This design was run with modified .lib files in place of the original ASAP7 PDK's. Gate delays, capacitances and power were changed (see the excerpt below), so these are not the results of the original ASAP7. The PDK's .lef, .gds and wire RC files are unchanged.

`src/rtl/eth_tx_sched.sv`:
```
// Two-requester Ethernet transmit scheduler: round-robin frame grant, preamble/SFD insertion, IFG spacing.
// Build option: define ETH_TX_FCS_EN to append the IEEE 802.3 CRC-32 after each payload.
module eth_tx_sched #(
   parameter int unsigned PREAMBLE_LEN = 7,
   parameter int unsigned IFG_BYTES    = 12
) (
   input  logic       clk,
   input  logic       rst_n,
   input  logic       s0_tvalid,
   input  logic [7:0] s0_tdata,
   input  logic       s0_tlast,
   output logic       s0_tready,
   input  logic       s1_tvalid,
   input  logic [7:0] s1_tdata,
   input  logic       s1_tlast,
   output logic       s1_tready,
   output logic       tvalid,
   output logic [7:0] tdata,
   output logic [1:0] grant,
   output logic       underrun
);

   localparam logic [7:0] PRE_LAST = 8'(PREAMBLE_LEN - 1);
   localparam logic [7:0] IFG_LAST = 8'(IFG_BYTES);

   typedef enum logic [2:0] {
      ST_IDLE = 3'd0,
      ST_PRE  = 3'd1,
      ST_DATA = 3'd2,
`ifdef ETH_TX_FCS_EN
      ST_FCS  = 3'd3,
`endif
      ST_IFG  = 3'd4
   } state_t;

   state_t      r_state;
   state_t      w_state_nxt;
   logic [7:0]  r_cnt;
   logic [7:0]  w_cnt_nxt;
   logic [1:0]  r_grant;
   logic [1:0]  w_grant_nxt;
   logic        r_last;
   logic        w_last_nxt;
   logic        r_vld_p1;
   logic        w_vld_p0;
   logic [7:0]  r_data_p1;
   logic [7:0]  w_data_p0;
   logic        r_underrun;
   logic        w_underrun_nxt;

   logic        w_any;
   logic        w_pick1;
   logic        w_arb;
   logic        w_in_vld;
   logic [7:0]  w_in_data;
   logic        w_in_last;

`ifdef ETH_TX_FCS_EN
   logic [31:0] r_crc;
   logic [31:0] w_crc_nxt;
   logic [31:0] w_fcs;

   // Reflected CRC-32, one byte per call, LSB of the byte first.
   function automatic logic [31:0] crc32_byte(input logic [31:0] crc, input logic [7:0] d);
      logic [31:0] c;
      c = crc ^ {24'd0, d};
      for (int i = 0; i < 8; i++) begin
         c = c[0] ? ((c >> 1) ^ 32'hEDB8_8320) : (c >> 1);
      end
      return c;
   endfunction

   assign w_fcs = ~r_crc;
`endif

   // Requester 0 wins a tie only when requester 1 was granted last.
   assign w_any     = s0_tvalid | s1_tvalid;
   assign w_pick1   = s1_tvalid & (~s0_tvalid | ~r_last);
   assign w_arb     = (r_state == ST_IDLE) || ((r_state == ST_IFG) && (r_cnt == IFG_LAST));

   assign w_in_vld  = r_grant[1] ? s1_tvalid : s0_tvalid;
   assign w_in_data = r_grant[1] ? s1_tdata  : s0_tdata;
   assign w_in_last = r_grant[1] ? s1_tlast  : s0_tlast;

   assign s0_tready = (r_state == ST_DATA) && r_grant[0];
   assign s1_tready = (r_state == ST_DATA) && r_grant[1];

   assign tvalid    = r_vld_p1;
   assign tdata     = r_data_p1;
   assign grant     = r_grant;
   assign underrun  = r_underrun;

   always_ff @(posedge clk) begin
      if (!rst_n) begin
         r_state <= ST_IDLE;
         r_cnt   <= 8'd0;
      end else begin
         r_state <= w_state_nxt;
         r_cnt   <= w_cnt_nxt;
      end
   end

   always_comb begin
      w_state_nxt = r_state;
      w_cnt_nxt   = r_cnt;
      case (r_state)
         ST_IDLE: begin
            if (w_any) begin
               w_state_nxt = ST_PRE;
               w_cnt_nxt   = 8'd0;
            end
         end
         ST_PRE: begin
            if (r_cnt == PRE_LAST) begin
               w_state_nxt = ST_DATA;
               w_cnt_nxt   = 8'd0;
            end else begin
               w_cnt_nxt   = r_cnt + 8'd1;
            end
         end
         ST_DATA: begin
            // An underrun has already produced its first idle cycle, so its gap count starts at 1.
            if (!w_in_vld) begin
               w_state_nxt = ST_IFG;
               w_cnt_nxt   = 8'd1;
            end else if (w_in_last) begin
`ifdef ETH_TX_FCS_EN
               w_state_nxt = ST_FCS;
`else
               w_state_nxt = ST_IFG;
`endif
               w_cnt_nxt   = 8'd0;
            end
         end
`ifdef ETH_TX_FCS_EN
         ST_FCS: begin
            if (r_cnt == 8'd3) begin
               w_state_nxt = ST_IFG;
               w_cnt_nxt   = 8'd0;
            end else begin
               w_cnt_nxt   = r_cnt + 8'd1;
            end
         end
`endif
         ST_IFG: begin
            if (r_cnt == IFG_LAST) begin
               w_state_nxt = w_any ? ST_PRE : ST_IDLE;
               w_cnt_nxt   = 8'd0;
            end else begin
               w_cnt_nxt   = r_cnt + 8'd1;
            end
         end
         default: begin
            w_state_nxt = ST_IDLE;
            w_cnt_nxt   = 8'd0;
         end
      endcase
   end

   always_comb begin
      w_vld_p0       = 1'b0;
      w_data_p0      = 8'h00;
      w_grant_nxt    = r_grant;
      w_last_nxt     = r_last;
      w_underrun_nxt = 1'b0;
`ifdef ETH_TX_FCS_EN
      w_crc_nxt      = r_crc;
`endif
      // The grant edge also launches the first preamble byte.
      if (w_arb) begin
         w_grant_nxt = 2'b00;
         if (w_any) begin
            w_grant_nxt = w_pick1 ? 2'b10 : 2'b01;
            w_last_nxt  = w_pick1;
            w_vld_p0    = 1'b1;
            w_data_p0   = 8'h55;
`ifdef ETH_TX_FCS_EN
            w_crc_nxt   = 32'hFFFF_FFFF;
`endif
         end
      end
      case (r_state)
         ST_PRE: begin
            w_vld_p0  = 1'b1;
            w_data_p0 = (r_cnt == PRE_LAST) ? 8'hD5 : 8'h55;
         end
         ST_DATA: begin
            if (w_in_vld) begin
               w_vld_p0  = 1'b1;
               w_data_p0 = w_in_data;
`ifdef ETH_TX_FCS_EN
               w_crc_nxt = crc32_byte(r_crc, w_in_data);
`endif
            end else begin
               w_underrun_nxt = 1'b1;
            end
         end
`ifdef ETH_TX_FCS_EN
         ST_FCS: begin
            w_vld_p0  = 1'b1;
            w_data_p0 = w_fcs[{r_cnt[1:0], 3'b000} +: 8];
         end
`endif
         default: ;
      endcase
   end

   // Output register stage: byte accepted in one cycle is on tdata the next.
   always_ff @(posedge clk) begin
      if (!rst_n) begin
         r_vld_p1   <= 1'b0;
         r_data_p1  <= 8'h00;
         r_grant    <= 2'b00;
         r_last     <= 1'b1;
         r_underrun <= 1'b0;
`ifdef ETH_TX_FCS_EN
         r_crc      <= 32'hFFFF_FFFF;
`endif
      end else begin
         r_vld_p1   <= w_vld_p0;
         r_data_p1  <= w_data_p0;
         r_grant    <= w_grant_nxt;
         r_last     <= w_last_nxt;
         r_underrun <= w_underrun_nxt;
`ifdef ETH_TX_FCS_EN
         r_crc      <= w_crc_nxt;
`endif
      end
   end

endmodule

```
`config.mk`:
```
export PLATFORM = asap7
export DESIGN_NAME = eth_tx_sched
export DESIGN_NICKNAME = d
export VERILOG_FILES = /design/src/rtl/eth_tx_sched.sv
export SDC_FILE = /design/constraint.sdc
export NUM_CORES = 1
export LEC_CHECK = 0
export ABC_AREA = 0
export BC_NLDM_LIB_FILES = /design/modified/asap7sc7p5t_AO_RVT_FF_nldm_211120.lib /design/modified/asap7sc7p5t_INVBUF_RVT_FF_nldm_220122.lib /design/modified/asap7sc7p5t_OA_RVT_FF_nldm_211120.lib /design/modified/asap7sc7p5t_SIMPLE_RVT_FF_nldm_211120.lib /design/modified/asap7sc7p5t_SEQ_RVT_FF_nldm_220123.lib
export CORE_MARGIN = 1
export CORE_UTILIZATION = 56
export CORNER = BC
export CTS_CLUSTER_SIZE = 16
export DETAILED_ROUTE_END_ITERATION = 10
export DONT_BUFFER_PORTS = 1
export PLACE_DENSITY = 0.77
export SKIP_CTS_REPAIR_TIMING = 1
export SYNTH_ARGS = -nofsm -noshare
export SYNTH_HDL_FRONTEND = slang
export SYNTH_SLANG_ARGS = --single-unit
```
`constraint.sdc`:
```
# times in ps, capacitances in fF
create_clock -name clk -period 225 [get_ports clk]
set_input_delay 11.25 -clock clk [delete_from_list [all_inputs] [get_ports clk]]
set_output_delay 11.25 -clock clk [all_outputs]
set_load 3 [all_outputs]
```
`asap7_excerpts/config.mk`:
```
# From asap7/config.mk (excerpt)
# A value set with ?= is a default, which the design's own settings replace.
export DONT_USE_CELLS          = *x1p*_ASAP7* *xp*_ASAP7*
export DONT_USE_CELLS          += SDF* ICG*
export IO_PLACER_H             ?= M4
export IO_PLACER_V             ?= M5
export MIN_ROUTING_LAYER       ?= M2
export MIN_CLK_ROUTING_LAYER   ?= M4
export MAX_ROUTING_LAYER       ?= M7
```
`asap7_excerpts/tech.lef`:
```
# From asap7/lef/asap7_tech_1x_201209.lef (excerpt)
LAYER M2
  TYPE ROUTING ;
  DIRECTION HORIZONTAL ;
  WIDTH 0.018 ;
  PITCH 0.045 0.036 ;
END M2
LAYER M3
  TYPE ROUTING ;
  DIRECTION VERTICAL ;
  PITCH 0.036 ;
  WIDTH 0.018 ;
END M3
LAYER M4
  TYPE ROUTING ;
  DIRECTION HORIZONTAL ;
  PITCH 0.048 ;
  WIDTH 0.024 ;
END M4
LAYER M5
  TYPE ROUTING ;
  DIRECTION VERTICAL ;
  PITCH 0.048 ;
  WIDTH 0.024 ;
END M5
LAYER M6
  TYPE ROUTING ;
  DIRECTION HORIZONTAL ;
  PITCH 0.064 ;
  WIDTH 0.032 ;
END M6
LAYER M7
  TYPE ROUTING ;
  DIRECTION VERTICAL ;
  PITCH 0.064 ;
  WIDTH 0.032 ;
  TYPE ROUTING ;
  DIRECTION VERTICAL ;
END M7
# From asap7/lef/asap7sc7p5t_28_R_1x_220121a.lef (excerpt)
SITE asap7sc7p5t
  CLASS CORE ;
  SIZE 0.054 BY 0.270 ;
END asap7sc7p5t
```
`asap7_excerpts/setRC.tcl`:
```
# From asap7/setRC.tcl (excerpt)
# kohm/um and fF/um, for estimates until the routed wires are extracted.
set_layer_rc -layer M2 -resistance 4.62311E-02 -capacitance 1.84542E-01
set_layer_rc -layer M3 -resistance 3.63251E-02 -capacitance 1.53955E-01
set_layer_rc -layer M4 -resistance 2.03083E-02 -capacitance 1.89434E-01
set_layer_rc -layer M5 -resistance 1.93005E-02 -capacitance 1.71593E-01
set_layer_rc -layer M6 -resistance 1.18619E-02 -capacitance 1.76146E-01
set_layer_rc -layer M7 -resistance 1.25311E-02 -capacitance 1.47030E-01
set_wire_rc -signal -resistance 3.23151E-02 -capacitance 1.73323E-01
set_wire_rc -clock -resistance 5.13971E-02 -capacitance 1.44549E-01
```
`asap7_excerpts/modified/cells.lib`:
```
/* modified .lib (not the original values) */
/* Excerpt of the modified library that the flow read. Cells: for some kinds of gate, the type with
   the most instances after synthesis. It also covers part of the worst setup path after synthesis.
   Some of that path's arcs have their delay table, with only the index points near the path's slews
   and loads. Further tables are examples, with their first few index points only. Units and nominal
   conditions, the same in each file, are given once. Other cells, attributes and tables are
   omitted. */
/* /design/modified/asap7sc7p5t_AO_RVT_FF_nldm_211120.lib (modified) */
library (asap7sc7p5t_AO_RVT_FF_nldm_211120) {
  delay_model : table_lookup;
  capacitive_load_unit (1,ff);
  leakage_power_unit : "1pW";
  time_unit : "1ps";
  voltage_unit : "1V";
  nom_voltage : 0.77;
  lu_table_template (delay_template_7x7_x1) {
    variable_1 : input_net_transition;
    variable_2 : total_output_net_capacitance;
  }
  power_lut_template (power_template_7x7_x1) {
    variable_1 : input_transition_time;
    variable_2 : total_output_net_capacitance;
  }
  cell (AO21x1_ASAP7_75t_R) {
    area : 0.08748;
    leakage_power () {
      value : 69.7128;
    }
    pin (Y) {
      direction : output;
      function : "(A1 * A2) + (B)";
      internal_power () {
        related_pin : "B";
        when : "(!A1 * !A2)";
        rise_power (power_template_7x7_x1) {
          index_1 ("5, 10, 20");
          index_2 ("0.72, 1.44, 2.88");
          values ( \
            "0.120826, 0.12651, 0.13144", \
            "0.115025, 0.119702, 0.124804", \
            "0.111628, 0.115867, 0.121256" \
          );
        }
      }
    }
    pin (A1) {
      direction : input;
      capacitance : 0.620008;
    }
    pin (A2) {
      direction : input;
      capacitance : 0.634173;
    }
    pin (B) {
      direction : input;
      capacitance : 0.634463;
    }
  }
  cell (AO31x2_ASAP7_75t_R) {
    area : 0.23328;
    pin (Y) {
      direction : output;
      function : "(A1 * A2 * A3) + (B)";
      timing () {
        related_pin : "A1";
        timing_sense : positive_unate;
        timing_type : combinational;
        cell_rise (delay_template_7x7_x1) {
          index_1 ("20, 40, 80");
          index_2 ("2.88, 5.76");
          values ( \
            "26.5939, 31.9428", \
            "30.969, 36.4086", \
            "37.0402, 42.3979" \
          );
        }
      }
    }
    pin (A1) {
      direction : input;
      capacitance : 1.23661;
    }
    pin (A2) {
      direction : input;
      capacitance : 1.15767;
    }
    pin (A3) {
      direction : input;
      capacitance : 1.1476;
    }
    pin (B) {
      direction : input;
      capacitance : 0.995971;
    }
  }
}
/* /design/modified/asap7sc7p5t_INVBUF_RVT_FF_nldm_220122.lib (modified) */
library (asap7sc7p5t_INVBUF_RVT_FF_nldm_211120) {
  lu_table_template (delay_template_7x7_x1) {
    variable_1 : input_net_transition;
    variable_2 : total_output_net_capacitance;
  }
  cell (BUFx2_ASAP7_75t_R) {
    area : 0.0729;
    leakage_power () {
      value : 89.588;
    }
    pin (Y) {
      direction : output;
      function : "A";
      timing () {
        related_pin : "A";
        timing_sense : positive_unate;
        timing_type : combinational;
        cell_rise (delay_template_7x7_x1) {
          index_1 ("5, 10");
          index_2 ("2.88, 5.76, 11.52");
          values ( \
            "21.3556, 27.1381, 38.0797", \
            "23.5215, 29.3076, 40.2472" \
          );
        }
      }
    }
    pin (A) {
      direction : input;
      capacitance : 0.513567;
    }
  }
  cell (INVx1_ASAP7_75t_R) {
    area : 0.04374;
    leakage_power () {
      value : 26.4191;
    }
    pin (Y) {
      direction : output;
      function : "!A";
      timing () {
        related_pin : "A";
        timing_sense : negative_unate;
        timing_type : combinational;
        cell_rise (delay_template_7x7_x1) {
          index_1 ("20, 40");
          index_2 ("1.44, 2.88, 5.76");
          values ( \
            "15.7143, 21.861, 32.2019", \
            "20.9252, 29.1594, 41.6277" \
          );
        }
      }
    }
    pin (A) {
      direction : input;
      capacitance : 0.683716;
    }
  }
}
/* /design/modified/asap7sc7p5t_OA_RVT_FF_nldm_211120.lib (modified) */
library (asap7sc7p5t_OA_RVT_FF_nldm_211120) {
  lu_table_template (delay_template_7x7_x1) {
    variable_1 : input_net_transition;
    variable_2 : total_output_net_capacitance;
  }
  cell (OA21x2_ASAP7_75t_R) {
    area : 0.10206;
    leakage_power () {
      value : 140.888;
    }
    pin (Y) {
      direction : output;
      function : "(A1 * B) + (A2 * B)";
    }
    pin (A1) {
      direction : input;
      capacitance : 0.562705;
    }
    pin (A2) {
      direction : input;
      capacitance : 0.590126;
    }
    pin (B) {
      direction : input;
      capacitance : 0.579052;
    }
  }
  cell (OA31x2_ASAP7_75t_R) {
    area : 0.2187;
    pin (Y) {
      direction : output;
      function : "(A1 * B1) + (A2 * B1) + (A3 * B1)";
      timing () {
        related_pin : "A3";
        timing_sense : positive_unate;
        timing_type : combinational;
        cell_rise (delay_template_7x7_x1) {
          index_1 ("10, 20");
          index_2 ("1.44, 2.88");
          values ( \
            "25.3348, 28.8226", \
            "28.9717, 32.4401" \
          );
        }
      }
    }
    pin (A1) {
      direction : input;
      capacitance : 0.888942;
    }
    pin (A2) {
      direction : input;
      capacitance : 0.892861;
    }
    pin (A3) {
      direction : input;
      capacitance : 1.05441;
    }
    pin (B1) {
      direction : input;
      capacitance : 0.506109;
    }
  }
}
/* /design/modified/asap7sc7p5t_SIMPLE_RVT_FF_nldm_211120.lib (modified) */
library (asap7sc7p5t_SIMPLE_RVT_FF_nldm_250407) {
  lu_table_template (delay_template_7x7) {
    variable_1 : input_net_transition;
    variable_2 : total_output_net_capacitance;
  }
  power_lut_template (power_template_7x7) {
    variable_1 : input_transition_time;
    variable_2 : total_output_net_capacitance;
  }
  cell (AND2x2_ASAP7_75t_R) {
    area : 0.08748;
    cell_leakage_power : 112.409;
    leakage_power () {
      value : 112.409;
    }
    pin (Y) {
      direction : output;
      function : "(A * B)";
      internal_power () {
        related_pin : "B";
        rise_power (power_template_7x7) {
          index_1 ("5, 10");
          index_2 ("1.44, 2.88");
          values ( \
            "0.415781, 0.429666", \
            "0.409494, 0.421631" \
          );
        }
      }
    }
    pin (A) {
      direction : input;
      capacitance : 0.424145;
    }
    pin (B) {
      direction : input;
      capacitance : 0.432758;
    }
  }
  cell (AND3x1_ASAP7_75t_R) {
    area : 0.08748;
    pin (Y) {
      direction : output;
      function : "(A * B * C)";
      timing () {
        related_pin : "A";
        timing_sense : positive_unate;
        timing_type : combinational;
        cell_rise (delay_template_7x7) {
          index_1 ("20, 40");
          index_2 ("0.72, 1.44");
          values ( \
            "17.0681, 19.3085", \
            "20.0034, 22.2663" \
          );
        }
      }
    }
    pin (A) {
      direction : input;
      capacitance : 0.489991;
    }
    pin (B) {
      direction : input;
      capacitance : 0.459335;
    }
    pin (C) {
      direction : input;
      capacitance : 0.484063;
    }
  }
  cell (NAND2x1_ASAP7_75t_R) {
    area : 0.08748;
    cell_leakage_power : 69.3717;
    leakage_power () {
      value : 69.3717;
    }
    pin (Y) {
      direction : output;
      function : "(!A) + (!B)";
      timing () {
        related_pin : "A";
        timing_sense : negative_unate;
        timing_type : combinational;
        cell_rise (delay_template_7x7) {
          index_1 ("5, 10, 20");
          index_2 ("0.72, 1.44");
          values ( \
            "8.68553, 10.9281", \
            "10.5213, 12.7772", \
            "13.7696, 16.4538" \
          );
        }
      }
    }
    pin (A) {
      direction : input;
      capacitance : 0.809235;
    }
    pin (B) {
      direction : input;
      capacitance : 0.810412;
    }
  }
  cell (NOR2x1_ASAP7_75t_R) {
    area : 0.08748;
    cell_leakage_power : 29.8174;
    leakage_power () {
      value : 29.8174;
    }
    pin (Y) {
      direction : output;
      function : "(!A * !B)";
      timing () {
        related_pin : "A";
        timing_sense : negative_unate;
        timing_type : combinational;
        cell_rise (delay_template_7x7) {
          index_1 ("5, 10, 20");
          index_2 ("0.72, 1.44, 2.88");
          values ( \
            "6.17799, 7.89804, 11.2622", \
            "7.28769, 9.06264, 12.4437", \
            "8.71734, 10.8336, 14.5904" \
          );
        }
      }
    }
    pin (A) {
      direction : input;
      capacitance : 1.01318;
    }
    pin (B) {
      direction : input;
      capacitance : 1.0269;
    }
  }
  cell (OR3x1_ASAP7_75t_R) {
    area : 0.08748;
    cell_leakage_power : 64.798;
    leakage_power () {
      value : 64.798;
    }
    pin (Y) {
      direction : output;
      function : "(A) + (B) + (C)";
      timing () {
        related_pin : "A";
        timing_sense : positive_unate;
        timing_type : combinational;
        cell_rise (delay_template_7x7) {
          index_1 ("5, 10");
          index_2 ("0.72, 1.44, 2.88");
          values ( \
            "13.4805, 16.2892, 21.5538", \
            "15.3795, 18.1918, 23.4665" \
          );
        }
      }
    }
    pin (A) {
      direction : input;
      capacitance : 0.53603;
    }
    pin (B) {
      direction : input;
      capacitance : 0.502813;
    }
    pin (C) {
      direction : input;
      capacitance : 0.52994;
    }
  }
}
/* /design/modified/asap7sc7p5t_SEQ_RVT_FF_nldm_220123.lib (modified) */
library (asap7sc7p5t_SEQ_RVT_FF_nldm_220123) {
  lu_table_template (delay_template_7x7) {
    variable_1 : input_net_transition;
    variable_2 : total_output_net_capacitance;
  }
  power_lut_template (passive_power_template_7x1) {
    variable_1 : input_transition_time;
  }
  cell (DFFHQNx1_ASAP7_75t_R) {
    area : 0.2916;
    leakage_power () {
      value : 164.261;
    }
    pin (QN) {
      direction : output;
      function : "IQN";
      timing () {
        related_pin : "CLK";
        timing_sense : non_unate;
        timing_type : rising_edge;
        cell_fall (delay_template_7x7) {
          index_1 ("5, 10");
          index_2 ("2.88, 5.76");
          values ( \
            "56.9447, 69.0829", \
            "59.0402, 71.177" \
          );
        }
      }
    }
    pin (CLK) {
      direction : input;
      capacitance : 0.370627;
      internal_power () {
        when : "(!D * !QN)";
        fall_power (passive_power_template_7x1) {
          index_1 ("5, 10");
          values ( \
            "0.664244, 0.658882" \
          );
        }
      }
    }
    pin (D) {
      direction : input;
      capacitance : 0.441158;
    }
    ff (IQN,IQNN) {
      clocked_on : "CLK";
      next_state : "!D";
    }
  }
}
```
The following results are with the modified .lib, not the original.
; ---- Word-level counts from Yosys, hierarchy flattened
; Index checks and enable logic that the tools add are counted.
[totals]
input_bits = 22
elab_cells = 59
regBits = 24
output_inout_bits = 14
[classes]
n_eq_ne = 9
n_reduce_logical = 9
n_addsub = 1
n_mux = 28
bitwise = 5
[ops]
columns = op, count
row1 = 2-to-1 mux 8 bit, 8
row2 = one-hot mux 8 bit (4 select lines), 1
row3 = one-hot mux 8 bit (2 select lines), 1
row4 = 2-to-1 mux 3 bit, 5
row5 = 2-to-1 mux 7 bit, 2
row6 = one-hot mux 3 bit (4 select lines), 1
row7 = "adder 8 x 1 -> 8 bit, second input constant", 1
row8 = "== test 8 x 3 -> 1 bit, second input constant", 1
row9 = "== test 8 x 4 -> 1 bit, second input constant", 1
row10 = 2-to-1 mux 1 bit, 7
row11 = AND reduction 2 bit, 3
row12 = 2-to-1 mux 2 bit, 2
row13 = "!= test 2 bit, second input constant", 2
row14 = AND reduction 4 bit, 1
row15 = "== test 3 x 1 -> 1 bit, second input constant", 1
row16 = "== test 3 x 2 -> 1 bit, second input constant", 1
row17 = "== test 3 bit, second input constant", 1
row18 = logical AND 1 bit, 3
row19 = zero test 3 bit, 1
row20 = "!= test 3 bit, second input constant", 1
row21 = "!= test 2 x 1 -> 1 bit, second input constant", 1
row22 = NOT 1 bit, 2
row23 = bitwise OR 1 bit, 2
row24 = one-hot mux 1 bit (2 select lines), 1
row25 = other kinds (2), 2

; ---- Longest topological paths before layout
[depth]
ltp_word = 6
mapped_depth = 7
ltp_nobuf = 5

; ---- Least setup slack after synthesis
; Ideal clock, no wire load.
[synth_timing]
path_type = register -> register
start = register r_state[1]
end = register r_cnt[6]
period_less_slack_ps = 228.9
path_stages_with_launch = 7
setup_time_ps = 21.1
setup_slack_ps = -3.9
n_path_buf = 1
arrival_time_ps = 207.8
required_time_ps = 203.9
cell_sequence = DFFHQNx1 > INVx1 > AND3x1 > BUFx2 > AO31x2 > OA31x2 > OA211x2
[synth_between]
elab_chain_len = 3
word_cells_on_any_way = 8
cone_classes = 5 x eq/ne / 1 x mux / 2 x reduce/logical
[synth_lines]
columns = element, line_no
row1 = from (decl), 36  ; state_t r_state;
row2 = from (signal assigned), 98  ; r_state <= w_state_nxt;
row3 = == test 3 x 2 -> 1 bit or zero test 3 bit (tied branches), 106  ; case (r_state)
row4 = != test 3 bit (no source line) or != test 2 bit (tied branches), n/a
row5 = AND reduction 2 bit (no source line), n/a
row6 = to (signal assigned), 99  ; r_cnt <= w_cnt_nxt;
row7 = to (decl), 38  ; logic [7:0] r_cnt;
; Several ways; a longest one is shown, not always the timed one.
; A chain may end at the register's enable or synchronous reset.

; ---- Worst setup path after layout
[layout_timing]
start = register r_cnt[2]
end = register r_cnt[6]
[layout_between]
elab_chain_len = 3
word_cells_on_any_way = 6
cone_classes = 1 x add/sub / 2 x eq/ne / 3 x mux
[layout_lines]
columns = element, line_no
row1 = "adder 8 x 1 -> 8 bit, or another cell as far along", "118, 150"
row2 = "2-to-1 mux 8 bit, on equally long branches", "146, 114"
row3 = one-hot mux 8 bit (4 select lines) *, 106
; Mark *: on every way between the ends. The rest lies on a longest branch, timed or not.

; ---- Use of the excerpt's cells after synthesis
[synth_cells_by_type]
columns = cell, count, total_area_um2
row1 = DFFHQNx1, 24, 6.998
row2 = AND2x2, 23, 2.012
row3 = INVx1, 23, 1.006
row4 = AO21x1, 13, 1.137
row5 = OA21x2, 11, 1.123
row6 = AND3x1, 10, 0.875
row7 = BUFx2, 6, 0.437
row8 = NAND2x1, 4, 0.350
row9 = NOR2x1, 4, 0.350
row10 = OR3x1, 4, 0.350
row11 = OA31x2, 2, 0.437
row12 = AO31x2, 1, 0.233
row13 = other types (17), 42, 5.161
row14 = total, 167, 20.470

; ---- Slew, load and delay along the worst setup path after synthesis
; Ideal clock, no wire load.
[synth_launch]
path_type = register -> register
launch_clk_at_ps = 0.0
[synth_path_arcs]
columns = cell, pins, edges, in_slew_ps, fanout, load_cap_fF, cell_delay_ps, out_arrival_ps
row1 = DFFHQNx1, CLK to QN, rise to fall, 0.0, 5, 2.99, 55.3, 55.3
row2 = INVx1, A to Y, fall to rise, 34.6, 3, 1.94, 22.2, 77.5
row3 = AND3x1, A to Y, rise to rise, 27.3, 1, 0.51, 17.5, 95.0
row4 = BUFx2, A to Y, rise to rise, 7.2, 9, 5.16, 26.9, 121.8
row5 = AO31x2, A1 to Y, rise to rise, 25.7, 5, 3.54, 29.1, 150.9
row6 = OA31x2, A3 to Y, rise to rise, 19.9, 5, 2.37, 31.2, 182.1
row7 = OA211x2, C to Y, rise to rise, 17.0, 1, 0.44, 25.7, 207.8
[synth_path_end]
arrival_time_ps = 207.8
required_time_ps = 203.9
setup_slack_ps = -3.9

The following results are with the modified .lib, not the original.
==> impl_metrics.ini <==
[global_route]
grt_pass1_vias = 1386
grt_max_degree = 24
overflow = 0
grt_pass1_wl_um = 599
grt_use_total_pct = 7.03

[routing]
routed_wirelength_um = 427
drc = 0
via_count = 1644
vias_per_cell = 6.66
firstDrtPassIters = 4
routedWlPerCell_um = 1.73
drt_iter0_markers = 41
drt.antenna.violating_nets = 0

[clock_network]
numCtsBuffers = 3
cts_buffer_depth = 2
root_buffer = BUFx2
insertion_delay_ps = 49
cts.sinks = 24
cts_tree = built
clkTransAtPathRegs_ps = 34
cts-htree-levels = 1

[power]
cellInternalPower_uw = 218
design_power_total_uw = 295
switching_share_pct = 26.1
p_comb_share_pct = 23.5
power_density_nw_per_um2 = 12000
power.switching_uw = 77.1
leakagePower_nw = 17.8
ir_drop_uv = 3350
seqPwrFrac_pct = 53.3
power.share.clock_pct = 23.1

[yosys]
netlist.area_leader.share_pct = 34.2
synth_area_leader_cell = DFFHQNx1
syn_area_um2 = 20.5
syn_nets = 189
synthCells = 167
postSynthAreaPerCell_um2 = 0.123
synth-seq-cells = 24
synth_seq_area_share_pct = 34.2
yosys_warnings = 1
synthTopCellsByArea = DFFHQNx1, AND2x2, AO21x1
synthDistinctLibCells = 29

[timing]
period_share_pct = 99.7
fin_hold_ws_ps = -44.7
slew_headroom_pct = 80.4
rsz0062_at_grt = yes
skew_ps = 3.34
fmaxAchievable_mhz = 4460
setup_ws_ps = 0.638
setup_viol = 0
min_period_ps = 224
hold_viol_final = 20
tightest_slew_ps = 62.8
slew_viol_final = 0

[floorplan]
core_area_um2 = 35.6
start_util_pct = 57.5
io_pins = 36
die_h_um = 8.05
dieArea_um2 = 64.7
die_width_um = 8.05
rows = 22

[critical_path]
cp_slowest_stage_delay_ps = 66
worstSetupPathType = flop to flop
r2r_start = r_cnt[2]
worst-r2r-setup-slack_ps = 0.6
cp_slowest_cell = DFFHQNx1
critPathRequiredTime_ps = 277
worstPathArrival_ps = 276
worstPathMaxFanout = 7
r2r-end = r_cnt[6]
cp_cell_sequence = INVx1 -> AND5x1 -> AOI211x1 -> OA31x2 -> OA211x2
cp-end-kind = flop
r2r_cells = 5
start_kind = flop

[min_path]
min-delay-start = rst_n
min_path_type = primary input to flop
hold_path_end = r_state[2]
min_path_cells = 1

[place]
io_buffers = 0
gp_congestion = 0.537
dp_cells = 218
dp_hpwl_um = 301
dp_slack_ps = -0.148

[layout]
layout-drive-gt1-share_pct = 46.3
areaGrowthSynthToFinish_pct = 20.1
num-fill-cells = 172
stdcell_count = 247
antenna_cells = 0
final_nets = 226

[outcome]
status = complete, but fails checks
violations = hold timing

[flow_run]
cap_violations = 0
-- cell usage in the layout, fill, tap and decap left out, types with 2 or more instances in the layout --
cell type	n
AND3x1	10
INVx2	2
NOR3x1	3
AND2x2	23
OR2x2	3
BUFx2	23
OA211x2	3
AND5x1	2
NOR2x1	4
OA21x2	11
AO21x1	13
DFFHQNx1	24
OA31x2	2
AND4x1	4
OAI21x1	6
NAND2x1	4
OR3x1	4
BUFx6f	2
INVx1	22
BUFx3	20
OR4x2	2
AO221x1	6
AOI21x1	3
-- power by group through the flow --
stage          Combinational (mW)  Clock (mW)  Sequential (mW)
2_1_floorplan              0.0571           0            0.162
3_5_place_dp               0.0603           0            0.163
6_report                   0.0695      0.0683            0.157
3_3_place_gp               0.0597           0            0.163
5_1_grt                    0.0719      0.0707            0.158
4_1_cts                    0.0604      0.0673            0.157
-- final cells by class --
| cell class | instances | area, µm² | share of cell area (%) |
|---|---|---|---|
| Timing Repair Buffer | 42 | 3.50 | 14.2 |
| Sequential cell | 24 | 7.00 | 28.5 |
| Clock inverter | 1 | 0.0583 | 0.237 |
| Clock buffer | 3 | 0.219 | 0.890 |
| Tap cell | 44 | 1.28 | 5.22 |
| Multi-Input combinational cell | 110 | 11.5 | 46.8 |
| Inverter | 23 | 1.02 | 4.15 |
-- worst max-delay path, delay by kind of cell, from the launching register on --
kind / cells / cell delay (ps)
compound gates: 3 / 111
flops: 1 / 66
buf+inv: 1 / 20
simple gates: 1 / 30
-- worst max path at each step --
stage,from,endpoint,slack [ps]
finish,r_cnt[2],r_cnt[6],0.6
global route,r_cnt[2],r_cnt[6],-7
global placement,grant[1],r_cnt[6],4
floorplan,r_state[1],r_cnt[4],2
CTS,r_state[1],s1_tready,0.2
detailed placement,r_cnt[2],r_cnt[6],-0.1
-- registers in the layout (all words and copies together) (netlist names) --
register  cells
r_state       3
underrun      1
r_last        1
r_cnt         8
grant         2
tdata         8
tvalid        1
-- synth_stat cells --
master	count
DFFHQNx1	24
AND2x2	23
INVx1	23
AO21x1	13
OA21x2	11
AND3x1	10
AO221x1	6
BUFx2	6
OAI21x1	6
AND4x1	4
NAND2x1	4
NOR2x1	4
OR3x1	4
AOI21x1	3
BUFx6f	3
NOR3x1	3
OA211x2	3
OR2x2	3
AND5x1	2
OA31x2	2
OR4x2	2
AND3x2	1
AO31x2	1
AO32x1	1
AOI211x1	1
BUFx3	1
OR3x4	1
OR4x1	1
OR5x1	1
-- per-layer routing --
| layer | wire [µm] | share of wire [%] | vias up | track usage [%] |
|---|---|---|---|---|
| M1 | - | - | 649 | - |
| M2 | 136 | 32 | 833 | 14.2 |
| M3 | 214 | 50 | 131 | 14.1 |
| M4 | 51 | 12 | 31 | 2.20 |
| M5 | 25 | 5.9 | 0 | 3.90 |
| M6 | 0 | 0 | 0 | 0 |
| M7 | 0 | 0 | - | 0 |
-- cell families (layout without fill, tap and decap cells) --
family / after synthesis / count (layout) / share of synthesized area [%]
AOI/OAI and AO/OA: 47 / 47 / 26.9
buffers and inverters: 33 / 69 / 9.62
DFF: 24 / 24 / 34.2
and+or+nand+nor: 63 / 63 / 29.3
-- stage by stage --
step / hold slack [ps] / TNS (ps) / util, % / cell area, µm²
CTS: -47.9 / 0 / 63.5 / 22.6
floorplan: 17.5 / 0 / - / 20.5
global placement: 9.19 / 0 / 62.7 / 22.3
finish: -44.7 / 0 / 69.0 / 24.6
detailed placement: 8.89 / -0.259 / 62.7 / 22.3
global route: -43.8 / -17.3 / 69.0 / 24.6
Note: power is estimated with default switching activity, not from simulation.
